--- config.mk ---
export PLATFORM = ihp-sg13g2
export DESIGN_NAME = div_radix2
export DESIGN_NICKNAME = d
export VERILOG_FILES = /design/src/rtl/div_radix2.sv
export SDC_FILE = /design/constraint.sdc
export NUM_CORES = 1
export LEC_CHECK = 0
export BUFFER_PORTS_ARGS = -buffer_cell sg13g2_buf_2
export CORE_MARGIN = 35
export CORE_UTILIZATION = 61
export DETAILED_ROUTE_END_ITERATION = 7
export HOLD_SLACK_MARGIN = 0.06
export PLACE_DENSITY = 0.86
export RECOVER_POWER = 100
export SLEW_MARGIN = 20
export SYNTH_ARGS = -nofsm -noshare
export SYNTH_HDL_FRONTEND = slang
export SYNTH_SLANG_ARGS = --single-unit
--- constraint.sdc ---
create_clock -name i_clk -period 4.5 [get_ports i_clk]
set_clock_uncertainty 0.15 [all_clocks]
set_input_delay 0 -clock i_clk [delete_from_list [all_inputs] [get_ports i_clk]]
set_output_delay 0 -clock i_clk [all_outputs]
set_load 0.005 [all_outputs]
--- src/rtl/div_radix2.sv ---
// div_radix2: multi-cycle radix-2 restoring divider for MIPS DIV/DIVU.
// One quotient bit per cycle on operand magnitudes. Signs are re-applied
// when the result is loaded. A zero divisor finishes immediately with a zero result.
module div_radix2 #(
   parameter int WIDTH = 32
) (
   input  logic               i_clk,
   input  logic               i_rst,
   input  logic [WIDTH-1:0]   i_a,
   input  logic [WIDTH-1:0]   i_b,
   input  logic               i_start,
   input  logic               i_signed_div,
   input  logic               i_annul,
   output logic               o_stall,
   output logic               o_ready,
   output logic [2*WIDTH-1:0] o_result
);

   localparam int               CW       = $clog2(WIDTH);
   localparam logic [CW-1:0]    CNT_ZERO = CW'(0);
   localparam logic [CW-1:0]    CNT_ONE  = CW'(1);
   localparam logic [CW-1:0]    CNT_LAST = CW'(WIDTH - 1);
   localparam logic [WIDTH-1:0] ZERO_W   = {WIDTH{1'b0}};

   typedef enum logic [1:0] {
      S_IDLE = 2'd0,
      S_ON   = 2'd1,
      S_DONE = 2'd2
   } state_t;

   // Two's-complement negate when requested; used for magnitudes and sign fix-up.
   function automatic logic [WIDTH-1:0] f_neg_if(input logic [WIDTH-1:0] val,
                                                 input logic             neg);
      logic [WIDTH-1:0] res;
      if (neg) begin
         res = ZERO_W - val;
      end else begin
         res = val;
      end
      return res;
   endfunction

   state_t             r_state;
   state_t             w_state_nxt;
   logic [CW-1:0]      r_cnt;
   logic [CW-1:0]      w_cnt_nxt;
   // Only the low WIDTH bits of the partial remainder are stored. After every
   // restoring step the remainder is below the divisor, so the top bit is always 0.
   logic [WIDTH-1:0]   r_rem;
   logic [WIDTH-1:0]   w_rem_nxt;
   logic [WIDTH-1:0]   r_quo;
   logic [WIDTH-1:0]   w_quo_nxt;
   logic [WIDTH-1:0]   r_dvs;
   logic [WIDTH-1:0]   w_dvs_nxt;
   logic               r_neg_q;
   logic               w_neg_q_nxt;
   logic               r_neg_r;
   logic               w_neg_r_nxt;
   logic [2*WIDTH-1:0] r_result;
   logic [2*WIDTH-1:0] w_result_nxt;
   logic               r_ready;
   logic               w_ready_nxt;

   logic               w_sign_a;
   logic               w_sign_b;
   logic [WIDTH:0]     w_rem_shift;
   logic [WIDTH:0]     w_trial;
   logic [WIDTH-1:0]   w_rem_step;
   logic [WIDTH-1:0]   w_quo_step;

   assign w_sign_a = i_signed_div & i_a[WIDTH-1];
   assign w_sign_b = i_signed_div & i_b[WIDTH-1];

   // The ALU is held while a requested division is not yet finished, unless it is being flushed.
   assign o_stall  = i_start & ~r_ready & ~i_annul;
   assign o_ready  = r_ready;
   assign o_result = r_result;

   // Restoring step: shift in the next dividend bit and keep the trial subtraction when it is non-negative.
   always_comb begin
      w_rem_shift = {r_rem, r_quo[WIDTH-1]};
      w_trial     = w_rem_shift - {1'b0, r_dvs};
      w_quo_step  = {r_quo[WIDTH-2:0], ~w_trial[WIDTH]};
      if (w_trial[WIDTH]) begin
         w_rem_step = w_rem_shift[WIDTH-1:0];
      end else begin
         w_rem_step = w_trial[WIDTH-1:0];
      end
   end

   // Next-state and datapath-load decode. Annul overrides every state.
   always_comb begin
      w_state_nxt  = r_state;
      w_cnt_nxt    = r_cnt;
      w_rem_nxt    = r_rem;
      w_quo_nxt    = r_quo;
      w_dvs_nxt    = r_dvs;
      w_neg_q_nxt  = r_neg_q;
      w_neg_r_nxt  = r_neg_r;
      w_result_nxt = r_result;
      w_ready_nxt  = 1'b0;

      if (i_annul) begin
         w_state_nxt = S_IDLE;
      end else begin
         case (r_state)
            S_IDLE: begin
               if (i_start) begin
                  w_quo_nxt   = f_neg_if(i_a, w_sign_a);
                  w_dvs_nxt   = f_neg_if(i_b, w_sign_b);
                  w_neg_r_nxt = w_sign_a;
                  w_neg_q_nxt = w_sign_a ^ w_sign_b;
                  w_cnt_nxt   = CNT_ZERO;
                  w_rem_nxt   = ZERO_W;
                  if (i_b == ZERO_W) begin
                     w_state_nxt  = S_DONE;
                     w_ready_nxt  = 1'b1;
                     w_result_nxt = {2*WIDTH{1'b0}};
                  end else begin
                     w_state_nxt = S_ON;
                  end
               end else begin
                  w_state_nxt = S_IDLE;
               end
            end
            S_ON: begin
               w_rem_nxt = w_rem_step;
               w_quo_nxt = w_quo_step;
               w_cnt_nxt = r_cnt + CNT_ONE;
               if (r_cnt == CNT_LAST) begin
                  w_state_nxt  = S_DONE;
                  w_ready_nxt  = 1'b1;
                  w_result_nxt = {f_neg_if(w_rem_step, r_neg_r),
                                  f_neg_if(w_quo_step, r_neg_q)};
               end else begin
                  w_state_nxt = S_ON;
               end
            end
            S_DONE: begin
               w_state_nxt = S_IDLE;
            end
            default: begin
               w_state_nxt = S_IDLE;
            end
         endcase
      end
   end

   // State and datapath registers. A synchronous reset clears everything, including the held result.
   always_ff @(posedge i_clk) begin
      if (i_rst) begin
         r_state  <= S_IDLE;
         r_cnt    <= CNT_ZERO;
         r_rem    <= ZERO_W;
         r_quo    <= ZERO_W;
         r_dvs    <= ZERO_W;
         r_neg_q  <= 1'b0;
         r_neg_r  <= 1'b0;
         r_result <= {2*WIDTH{1'b0}};
         r_ready  <= 1'b0;
      end else begin
         r_state  <= w_state_nxt;
         r_cnt    <= w_cnt_nxt;
         r_rem    <= w_rem_nxt;
         r_quo    <= w_quo_nxt;
         r_dvs    <= w_dvs_nxt;
         r_neg_q  <= w_neg_q_nxt;
         r_neg_r  <= w_neg_r_nxt;
         r_result <= w_result_nxt;
         r_ready  <= w_ready_nxt;
      end
   end

endmodule

# Word-level counts from Yosys, hierarchy flattened
# Index checks and enable logic that the tools add are counted.
[totals]
ff_bits = 170
in_bits = 69
elab_cells = 58
[classes]
n_addsub = 6
n_eq_ne = 5
mux = 23
bitwise_logic = 8
n_reduce_logical = 7
[ops]
columns = ["cell", "n"]
rows = [
  ["$mux W32", 7],
  ["$mux W64", 3],
  ["$pmux W32 S2", 2],
  ["$pmux W64 S2", 1],
  ["$sub A1 B32 Y32 const A", 4],
  ["$sub A33 B32 Y33", 1],
  ["$logic_not A32 Y1", 1],
  ["$pmux W5 S2", 1],
  ["$mux W2", 3],
  ["$ne A2 B2 Y1 const B", 3],
  ["$reduce_and A3 Y1", 2],
  ["$add A5 B1 Y5 const B", 1],
  ["$eq A5 B5 Y1 const B", 1],
  ["$mux W5", 1],
  ["$reduce_and A5 Y1", 1],
  ["$and A1 B1 Y1", 4],
  ["$pmux W2 S2", 1],
  ["$mux W1", 3],
  ["$not A1 Y1", 3],
  ["$eq A2 B1 Y1 const B", 1],
  ["$logic_not A2 Y1", 1],
  ["$pmux W1 S2", 1],
  ["$reduce_bool A2 Y1", 1],
  ["$reduce_or A2 Y1", 1],
  ["$xor A1 B1 Y1", 1],
]

# Longest topological paths before layout
# Gate-level depths: netlist (run 1).
[depth]
depth_word = 6
depth_mapped = 27

# Worst setup path after synthesis (run 1)
# OpenSTA, ideal clock, no wires.
[synth_path]
path_kind = "flip-flop to flip-flop"
from = "register r_dvs[0]"
to = "register r_result[61] (netlist: o_result[61])"
t_arrival_ns = 2.888
required_time_ns = 4.224
slack_ns = 1.335
stages_incl_launch_ff = 25
period_less_slack_ns = 3.165
cell_sequence = "dfrbpq_1 > buf_16 > nor2b_2 > a221oi_1 > buf_4 > or2_1 > buf_2 > a21o_1 > o21ai_1 > buf_4 > and4_1 > buf_8 > nor4_2 > buf_8 > nor4_1 > xnor2_1 > or3_1 > buf_8 > or4_1 > nor4_2 > nand3_1 > buf_4 > o21ai_1 > xnor2_1 > o21ai_1"
[synth_via]
elab_chain_cells = 6
[synth_lines]
columns = ["item", "line", "rtl"]
rows = [
  ["start, declared", "53", "logic [WIDTH-1:0] r_dvs;"],
  ["start signal, assigned", "166", "r_dvs <= w_dvs_nxt;"],
  ["$sub A33 B32 Y33 (*)", "82", "w_trial = w_rem_shift - {1'b0, r_dvs};"],
  ["$mux W32 (*)", "84", "if (w_trial[WIDTH]) begin"],
  ["$sub A1 B32 Y32", "36", "res = ZERO_W - val;"],
  ["$mux W32 (*)", "35", "if (neg) begin"],
  ["$mux W64 (*)", "130", "if (r_cnt == CNT_LAST) begin"],
  ["$pmux W64 S2 (*)", "106", "case (r_state)"],
  ["end signal, assigned", "159", "r_result <= {2*WIDTH{1'b0}};"],
  ["end signal, assigned", "169", "r_result <= w_result_nxt;"],
  ["end, declared", "59", "logic [2*WIDTH-1:0] r_result;"],
]
# Every way passes the cells marked *; elsewhere a longest branch is shown, timed or not. The select of a mux whose other input is x is not followed.
# A chain may end at the register's enable or synchronous reset.

# Worst setup path in the final report (run 1)
[layout_path]
from = "input port i_b[0]"
to = "register r_dvs[31]"
[layout_via]
elab_chain_cells = 2
[layout_lines]
columns = ["item", "line", "rtl"]
rows = [
  ["start, declared", "10", "input logic [WIDTH-1:0] i_b,"],
  ["$sub A1 B32 Y32", "36", ""],
  ["$mux W32", "35", ""],
]
# Every way passes these cells.

==> results.toml, run 1 <==
[power_and_ir_drop]
vdd_drop_max_uv = 8113
leakagePower_nw = 848.7
power.density_nw_per_um2 = 149.4

[final_layout]
nFillCells = 1761
syn_to_final_growth_pct = 18.37
drive_gt1_frac = 0.06532
final_common_cell = "nor2_1"
final_area_um2 = 28720
fin_cells = 2174
final_cell_mix = "nor2_1, buf_1, dfrbpq_1, tiehi, nand2_1"
nNetsFinal = 2236
antenna_cells = 0

[place]
dp_hpwl_um = 44180
place_inst = 1994
place_area_um2 = 25350
portBuffers = 134
post-place-ws_ns = 0.6987
gp_congestion = 0.5736

[yosys]
synth_cell_types = 37
syn_inst = 1815
synth_area_leaders = "dfrbpq_1, nor2_1, xnor2_1, buf_1, o21ai_1"
avgSynthCellArea_um2 = 13.37
synth_comb_area_leader = "simple AND/OR/NAND/NOR gates"
synth_area_leader_cell = "dfrbpq_1"
synth-compound-area-share = 0.1512
synth-simple-area-share = 0.2893
synth_area_um2 = 24270
synthMuxAreaShare = 0.004487
ys_seq_area_frac = 0.3412
synth_warnings = 1
yosysTopAreaCellShare = 0.3412
synthXorXnorAreaFrac = 0.1059
ys_ff_latch = 169

[cts]
htreeDepth = 5
cts-root-buf = "buf_8"
clkLatencyLatePin_ns = 0.38
clk_pin_slew_ns = 0.03
clock_path_buffers = 3
clkSinkCount = 169
cts_tree = "built"
cts-buffers-inserted = 49

[outcome]
violations = "fanout limit"
outcome = "finished with violations"

[setup_path]
slowest_stage = "dlygate4sd3_1"
cpMostUsedCell = "dlygate4sd3_1"
end_kind = "flip-flop"
critical_path_class = "primary input to flip-flop"
critPathMaxStageDelay_ns = 0.48
critPathTopFamily = "simple AND/OR/NAND/NOR gates"
crit_buf_inv = 7
critPathLaunchType = "primary input"
crit_arrival_ns = 4.27
crit_required_ns = 4.59
worstPathMaxFanout = 5
path_cells = "dlygate4sd3_1 -> buf_2 -> nor4_1 -> and4_1 -> and4_1 -> nand2b_2 -> nor3_2 -> nand4_1 -> buf_4 -> nor4_2 -> dlygate4sd3_1 -> nand3_1 -> or2_1 -> dlygate4sd3_1 -> nor2_1 -> nand2b_1 -> nor3_1 -> inv_1 -> o21ai_1 -> nand3_1 -> dlygate4sd3_1 -> a21oi_1"

[sta]
slew_headroom = 0.7925
finalSetupViolCount = 0
min_period_ns = 4.178
hold_viol_final = 0
drv_fanout = 1
finalCritPeriodShare = 0.9285
hold_ws_ns = 0.09259
fin_setup_tns_ns = 0
max_clock_freq_mhz = 239.3
final-max-slew-violation-count = 0
worst_slack_ns = 0.3216
worst_pin_slew_ns = 0.5202
rsz0062_at_grt = "false"

[floorplan]
start_util = 0.6197
top_level_ports = 135
coreArea_um2 = 39150
die_x_um = 269.5
rows = 52
num_tap_cells = 0
die_area_um2 = 72600
die_h_um = 269.5

[drt]
postRouteAntennaNets = 0
dr.pass1.iters = 5
post_drt_via_cell_ratio = 6.487
num_vias = 14103
drcViolationCount = 0
wirelength_um = 62040
initialDrtViolationCount = 1376
wire_per_inst_um = 28.54

[global_route]
track_usage = 0.1091
grt_pass1_wl_um = 93970
antenna_found_initial = 0
grt_overflow = 0
grt_max_degree = 17
grt_pass1_vias = 13258

[flow_run]
max_cap_viol_count = 0

[worst_hold_path]
hold_path_class = "primary input to flip-flop"
## sequential cells by signal, indices dropped and copies added, names as in the netlist
signal / count
o_result: 64
r_cnt: 5
r_dvs: 32
r_neg_q: 1
r_neg_r: 1
r_quo: 32
r_rem: 32
r_state: 2
## cell usage after synthesis, drive strengths merged
master and instances:
nand2 135, or3 15, tiehi 1, nor3 78, and3 6, dfrbpq 169, buf 248, nand3b 12
nor4 37, inv 66, or2 21, xor2 60, nand2b 51, a22oi 73, xnor2 117, a21oi 93
nand3 39, o21ai 125, mux2 6, a21o 22, and4 7, a221oi 41, nor2 270, nor2b 45
nand4 32, and2 33, or4 13
## timing repair
action / in CTS / in global routing
endpoints found under the setup margin: 0 / 1
gates resized for setup: 0 / 0
endpoints found under the hold margin: 104 / 0
hold buffers: 121 / 0
setup buffers: 0 / 1
## metal layers
layer,wire [um],up-vias,GRT usage
Metal5,163,-,0.0002827
Metal4,5690,19,0.01269
Metal3,25110,868,0.1573
Metal2,31070,6498,0.2799
Metal1,-,6718,-
## stage by stage
step	power [mW]	util
after floorplan	2.513	-
after global placement	2.576	0.6475
after detailed placement	2.591	0.6475
after CTS	4.256	0.7377
after global routing	4.408	0.7336
final	4.291	0.7336
## tightest hold or removal path, delay by kind of cell
kind                   cells  cell delay (ns)
AND/OR/NAND/NOR            1             0.06
buffers and inverters      2             0.46
AO/OA/AOI/OAI              1             0.06
## final cells by class
type | count | area (um^2) | share of cell area
Clock inverter | 9 | 48.99 | 0.001706
Clock buffer | 49 | 1504 | 0.05237
Tie cell | 169 | 1227 | 0.04270
Sequential cell | 169 | 8279 | 0.2882
Inverter | 66 | 359.3 | 0.01251
Timing Repair Buffer | 381 | 3990 | 0.1389
Multi-Input combinational cell | 1331 | 13320 | 0.4636
## report_power, final
part	internal [mW]	total (mW)	switching [mW]
combinational	0.254	0.569	0.315
clock	1.06	1.60	0.541
sequential	2.08	2.12	0.0365
## kinds of logic (layout without fill, tap and decap cells)
kind of cell,count (synthesis),count (layout)
AO/OA/AOI/OAI,354,354
XOR/XNOR,177,177
buffers and inverters,314,505
multiplexers,6,6
flip-flops,169,169
other,1,169
AND/OR/NAND/NOR,794,794
## worst paths after layout
kind,from,end,slack (ns),depth (start not counted)
min,i_b[0],r_dvs[0],0.09,4
min reg2reg,o_result[53],o_result[53],0.13,2
max,i_b[0],r_dvs[31],0.32,22
max reg2reg,r_dvs[1],o_result[62],0.52,17
Note: power is estimated with default switching activity, not from simulation.
==> inputs of run 2 (changes only) <==
RECOVER_POWER = 25   (was 100)
==> run 2 against run 1 <==
The flow still finishes with violations (fanout limit). Utilization is 0.18 points higher. Count of clock-buffer cells in the layout unchanged. Worst hold slack better by 0.0024 ns. Clock power hardly changed. First-iteration DRC count fell by 4.2%. Maximum frequency is 1.9% higher. Register-to-register slack about the same. Global-route usage did not move. Largest cell class unchanged.
==> results.toml, run 2 (same netlist as run 1, synthesis figures left out) <==
[floorplan]
coreArea_um2 = 39150
top_level_ports = 135
rows = 52
die_h_um = 269.5
die_x_um = 269.5
start_util = 0.6197
num_tap_cells = 0
die_area_um2 = 72600

[drt]
metal2Wirelength_um = 30990
num_vias = 14069
wirelength_um = 61930
wl_metal3_um = 25140
initialDrtViolationCount = 1318
metal4WireLength_um = 5729
wire_per_inst_um = 28.48
postRouteAntennaNets = 0
post_drt_via_cell_ratio = 6.471
drcViolationCount = 0
dr.pass1.iters = 5

[cts]
clock_path_buffers = 3
htreeDepth = 5
clkLatencyLatePin_ns = 0.38
cts-root-buf = "buf_8"
cts_tree = "built"
clkSinkCount = 169
clk_pin_slew_ns = 0.03
cts-buffers-inserted = 49

[final_layout]
nNetsFinal = 2236
final_common_cell = "nor2_1"
syn_to_final_growth_pct = 18.66
drive_gt1_frac = 0.07222
antenna_cells = 0
largest_reg_flops = 64
final_cell_mix = "nor2_1, buf_1, dfrbpq_1, tiehi, nand2_1"

[power_and_ir_drop]
power.density_nw_per_um2 = 149.1
p_int_mw = 3.399
vdd_drop_max_uv = 8110
power_switching_uw = 893.3
combPwrFrac = 0.133
leakagePower_nw = 847.3
p_sw_frac = 0.2081
clockPowerShare = 0.373
power_frac_seq = 0.494

[sta]
final-max-slew-violation-count = 0
slew_headroom = 0.8037
drv_fanout = 1
min_period_ns = 4.099
worst_slack_ns = 0.4011
finalCritPeriodShare = 0.9109
fin_setup_tns_ns = 0
worst_pin_slew_ns = 0.4923
rsz0062_at_grt = "false"
max_clock_freq_mhz = 244.0
finalSetupViolCount = 0
hold_viol_final = 0

[setup_path]
cpMostUsedCell = "dlygate4sd3_1"
critical_path_class = "primary input to flip-flop"
crit_arrival_ns = 4.19
critPathMaxStageDelay_ns = 0.48
path_cells = "dlygate4sd3_1 -> buf_2 -> nor4_2 -> and4_1 -> and4_1 -> nand2b_2 -> nor3_2 -> nand4_1 -> buf_4 -> nor4_2 -> dlygate4sd3_1 -> nand3_1 -> or2_1 -> dlygate4sd3_1 -> nor2_1 -> nand2b_1 -> nor3_1 -> inv_1 -> o21ai_1 -> nand3_1 -> dlygate4sd3_1 -> a21oi_1"
worstPathMaxFanout = 5
end_kind = "flip-flop"
critPathTopFamily = "simple AND/OR/NAND/NOR gates"
crit_required_ns = 4.59
critPathLaunchType = "primary input"
slowest_stage = "dlygate4sd3_1"
crit_buf_inv = 7

[global_route]
grt_pass1_wl_um = 93970
grt_pass1_vias = 13258
grt_max_degree = 17
antenna_found_initial = 0
grt_overflow = 0
track_usage = 0.1091

[place]
gp_congestion = 0.5736
post-place-ws_ns = 0.6987
dp_hpwl_um = 44180
portBuffers = 134

[flow_run]
max_cap_viol_count = 0

[worst_hold_path]
hold_path_class = "primary input to flip-flop"

[outcome]
violations = "fanout limit"
outcome = "finished with violations"
[run 2: worst paths after layout]
kind                     start      endpoint  slack (ns)  cells after the start
setup / recovery        i_b[0]     r_dvs[31]        0.40                     22
hold / removal          i_b[0]      r_dvs[0]         0.1                      4
setup reg to reg      r_dvs[1]  o_result[62]        0.52                     17
hold reg to reg   o_result[53]  o_result[53]        0.13                      2
[run 2: power by group through the flow]
stage / Combinational (mW) / Sequential [mW] / Clock (mW)
after global placement: 0.442 / 2.13 / 0
after detailed placement: 0.455 / 2.14 / 0
final: 0.570 / 2.12 / 1.60
after floorplan: 0.405 / 2.11 / 0
after CTS: 0.542 / 2.12 / 1.60
after global routing: 0.615 / 2.12 / 1.67
[run 2: worst reg2reg max path: cells and delay by family (launching register included)]
| family | cells | stage delay, ns |
|---|---|---|
| AO/OA/AOI/OAI | 7 | 1.28 |
| AND/OR/NAND/NOR | 8 | 1.83 |
| XOR/XNOR | 1 | 0.11 |
| buffers and inverters | 1 | 0.22 |
| flip-flops | 1 | 0.26 |
[run 2: metal layers]
layer	part of all wire	track usage
Metal5	0.0011	0.0002827
Metal4	0.093	0.01269
Metal3	0.41	0.1573
Metal2	0.50	0.2799
[run 2: cell type report]
cell class                 instances  area (um^2)
sequential                       169         8279
multi-input combinational       1331        13370
inverter                          66        359.3
clock inverter                     9        48.99
clock buffer                      49         1504
tie                              169         1227
fill                            1745        10360
timing repair buffer             381         4008
[run 2: metrics by stage]
step           power [mW]  hold slack, ns  cells  utilization  area, um^2
2_1_floorplan       2.513        -0.04484   1983            -       25490
3_3_place_gp        2.576         0.05776   1994       0.6475       25350
3_5_place_dp        2.591         0.05702   1994       0.6475       25350
4_1_cts             4.256         0.06904   2173       0.7377       28880
5_1_grt             4.409         0.08685   2174       0.7354       28790
6_report            4.293         0.09501   2174       0.7354       28790
[run 2: timing repair]
action | CTS | global route
resized for setup | 0 | 0
hold buffers | 121 | 0
endpoints found under the hold margin | 104 | 0
setup buffers | 0 | 1
endpoints found under the setup margin | 0 | 1
==> inputs of run 3 (changes only) <==
RECOVER_POWER = 50   (was 25)
==> run 3 against run 2 <==
The flow still finishes with violations (fanout limit). Count of clock-buffer cells in the layout unchanged. Register-to-register slack about the same. Combinational power about the same. Sequential cell count unchanged. Global-route usage unchanged. Non-clock buffer count unchanged. Wire length about the same. Utilization decreased by 0.13 points. Final cell count unchanged. Design area decreased by 0.18%.
==> results.toml, run 3 (same netlist as run 1, synthesis figures left out) <==
[final_layout]
drive_gt1_frac = 0.06624
final_common_cell = "nor2_1"
final_cell_mix = "nor2_1, buf_1, dfrbpq_1, tiehi, nand2_1"
post-route-util = 0.7341
fin_cells = 2174
nNetsFinal = 2236
final_area_um2 = 28740
largest_reg_flops = 64
syn_to_final_growth_pct = 18.45
nFillCells = 1758
antenna_cells = 0

[sta]
slew_headroom = 0.7931
finalCritPeriodShare = 0.9258
worst_slack_ns = 0.3337
rsz0062_at_grt = "false"
hold_ws_ns = 0.09014
hold_viol_final = 0
finalSetupViolCount = 0
final-max-slew-violation-count = 0
worst_pin_slew_ns = 0.5189
fin_setup_tns_ns = 0
max_clock_freq_mhz = 240.0
drv_fanout = 1
min_period_ns = 4.166

[setup_path]
end_kind = "flip-flop"
critical_path_class = "primary input to flip-flop"
critPathLaunchType = "primary input"
worstPathMaxFanout = 5
crit_arrival_ns = 4.26
startpoint = "i_b[0]"
timing.rr.start = "r_dvs[1]"
crit_required_ns = 4.59

[power_and_ir_drop]
vdd_drop_max_uv = 8113
p_int_mw = 3.399
leakagePower_nw = 848.2
power_frac_seq = 0.494
clockPowerShare = 0.373
power_switching_uw = 892.7
finalPower_mw = 4.292
combPwrFrac = 0.133
power.density_nw_per_um2 = 149.3
p_sw_frac = 0.2080

[drt]
metal4WireLength_um = 5571
metal2Wirelength_um = 31110
post_drt_via_cell_ratio = 6.475
wl_metal3_um = 25230
dr.pass1.iters = 5
initialDrtViolationCount = 1385
drcViolationCount = 0
highest_layer = "Metal5"
postRouteAntennaNets = 0
num_vias = 14076
wirelength_um = 61980
wire_per_inst_um = 28.51

[cts]
cts-root-buf = "buf_8"
cts_tree = "built"
cts-buffers-inserted = 49
clock_path_buffers = 3
clkSinkCount = 169
clk_pin_slew_ns = 0.03
htreeDepth = 5
cts_resized = 0
clkLatencyLatePin_ns = 0.38

[worst_hold_path]
hold_start = "i_b[0]"
hold_path_class = "primary input to flip-flop"

[flow_run]
max_cap_viol_count = 0

[place]
place_area_um2 = 25350
place_inst = 1994
post-place-ws_ns = 0.6987
dp_hpwl_um = 44180
portBuffers = 134
gp_congestion = 0.5736

[floorplan]
die_h_um = 269.5
rows = 52
top_level_ports = 135
start_util = 0.6197
coreArea_um2 = 39150
die_x_um = 269.5
num_tap_cells = 0
die_area_um2 = 72600

[global_route]
antenna_found_initial = 0
grt_max_degree = 17
grt_overflow = 0
grt_pass1_wl_um = 93970
track_usage = 0.1091
grt_pass1_vias = 13258

[outcome]
violations = "fanout limit"
outcome = "finished with violations"
==> run 3: worst paths after layout <==
path                  endpoint  slack, ns  cells past startpoint
setup reg to reg  o_result[62]       0.53                     17
hold reg to reg   o_result[53]       0.13                      2
setup / recovery     r_dvs[31]       0.33                     22
hold / removal        r_dvs[0]       0.09                      4
==> run 3: layout make-up <==
class                           count  area (um^2)  area share
Multi-Input combinational cell   1331        13330      0.4639
Sequential cell                   169         8279      0.2881
Inverter                           66        359.3     0.01250
Tie cell                          169         1227     0.04267
Clock buffer                       49         1504     0.05233
Timing Repair Buffer              381         3990      0.1388
Clock inverter                      9        48.99    0.001704
==> run 3: repair_timing <==
action | in CTS | in global routing
setup buffers | 0 | 1
endpoints found under the setup margin | 0 | 1
hold buffers | 121 | 0
endpoints found under the hold margin | 104 | 0
==> run 3: power by group through the flow <==
stage,sequential (mW),clock [mW],combinational [mW]
global route,2.12,1.67,0.614
detailed placement,2.14,0,0.455
floorplan,2.11,0,0.405
global placement,2.13,0,0.442
CTS,2.12,1.60,0.542
finish,2.12,1.60,0.569
==> run 3: critical path, stage by stage <==
cell,delay [ns]
dlygate4sd3_1,0.36
buf_2,0.10
nor4_1,0.27
and4_1,0.26
and4_1,0.21
nand2b_2,0.09
nor3_2,0.13
nand4_1,0.14
buf_4,0.12
nor4_2,0.24
dlygate4sd3_1,0.47
nand3_1,0.13
or2_1,0.15
dlygate4sd3_1,0.41
nor2_1,0.10
nand2b_1,0.10
nor3_1,0.16
inv_1,0.08
o21ai_1,0.11
nand3_1,0.11
dlygate4sd3_1,0.42
a21oi_1,0.09
==> run 3: layer usage <==
| metal | vias up | GRT usage |
|---|---|---|
| Metal1 | 6721 | - |
| Metal2 | 6491 | 0.2799 |
| Metal3 | 855 | 0.1573 |
| Metal4 | 9 | 0.01269 |
| Metal5 | - | 0.0002827 |
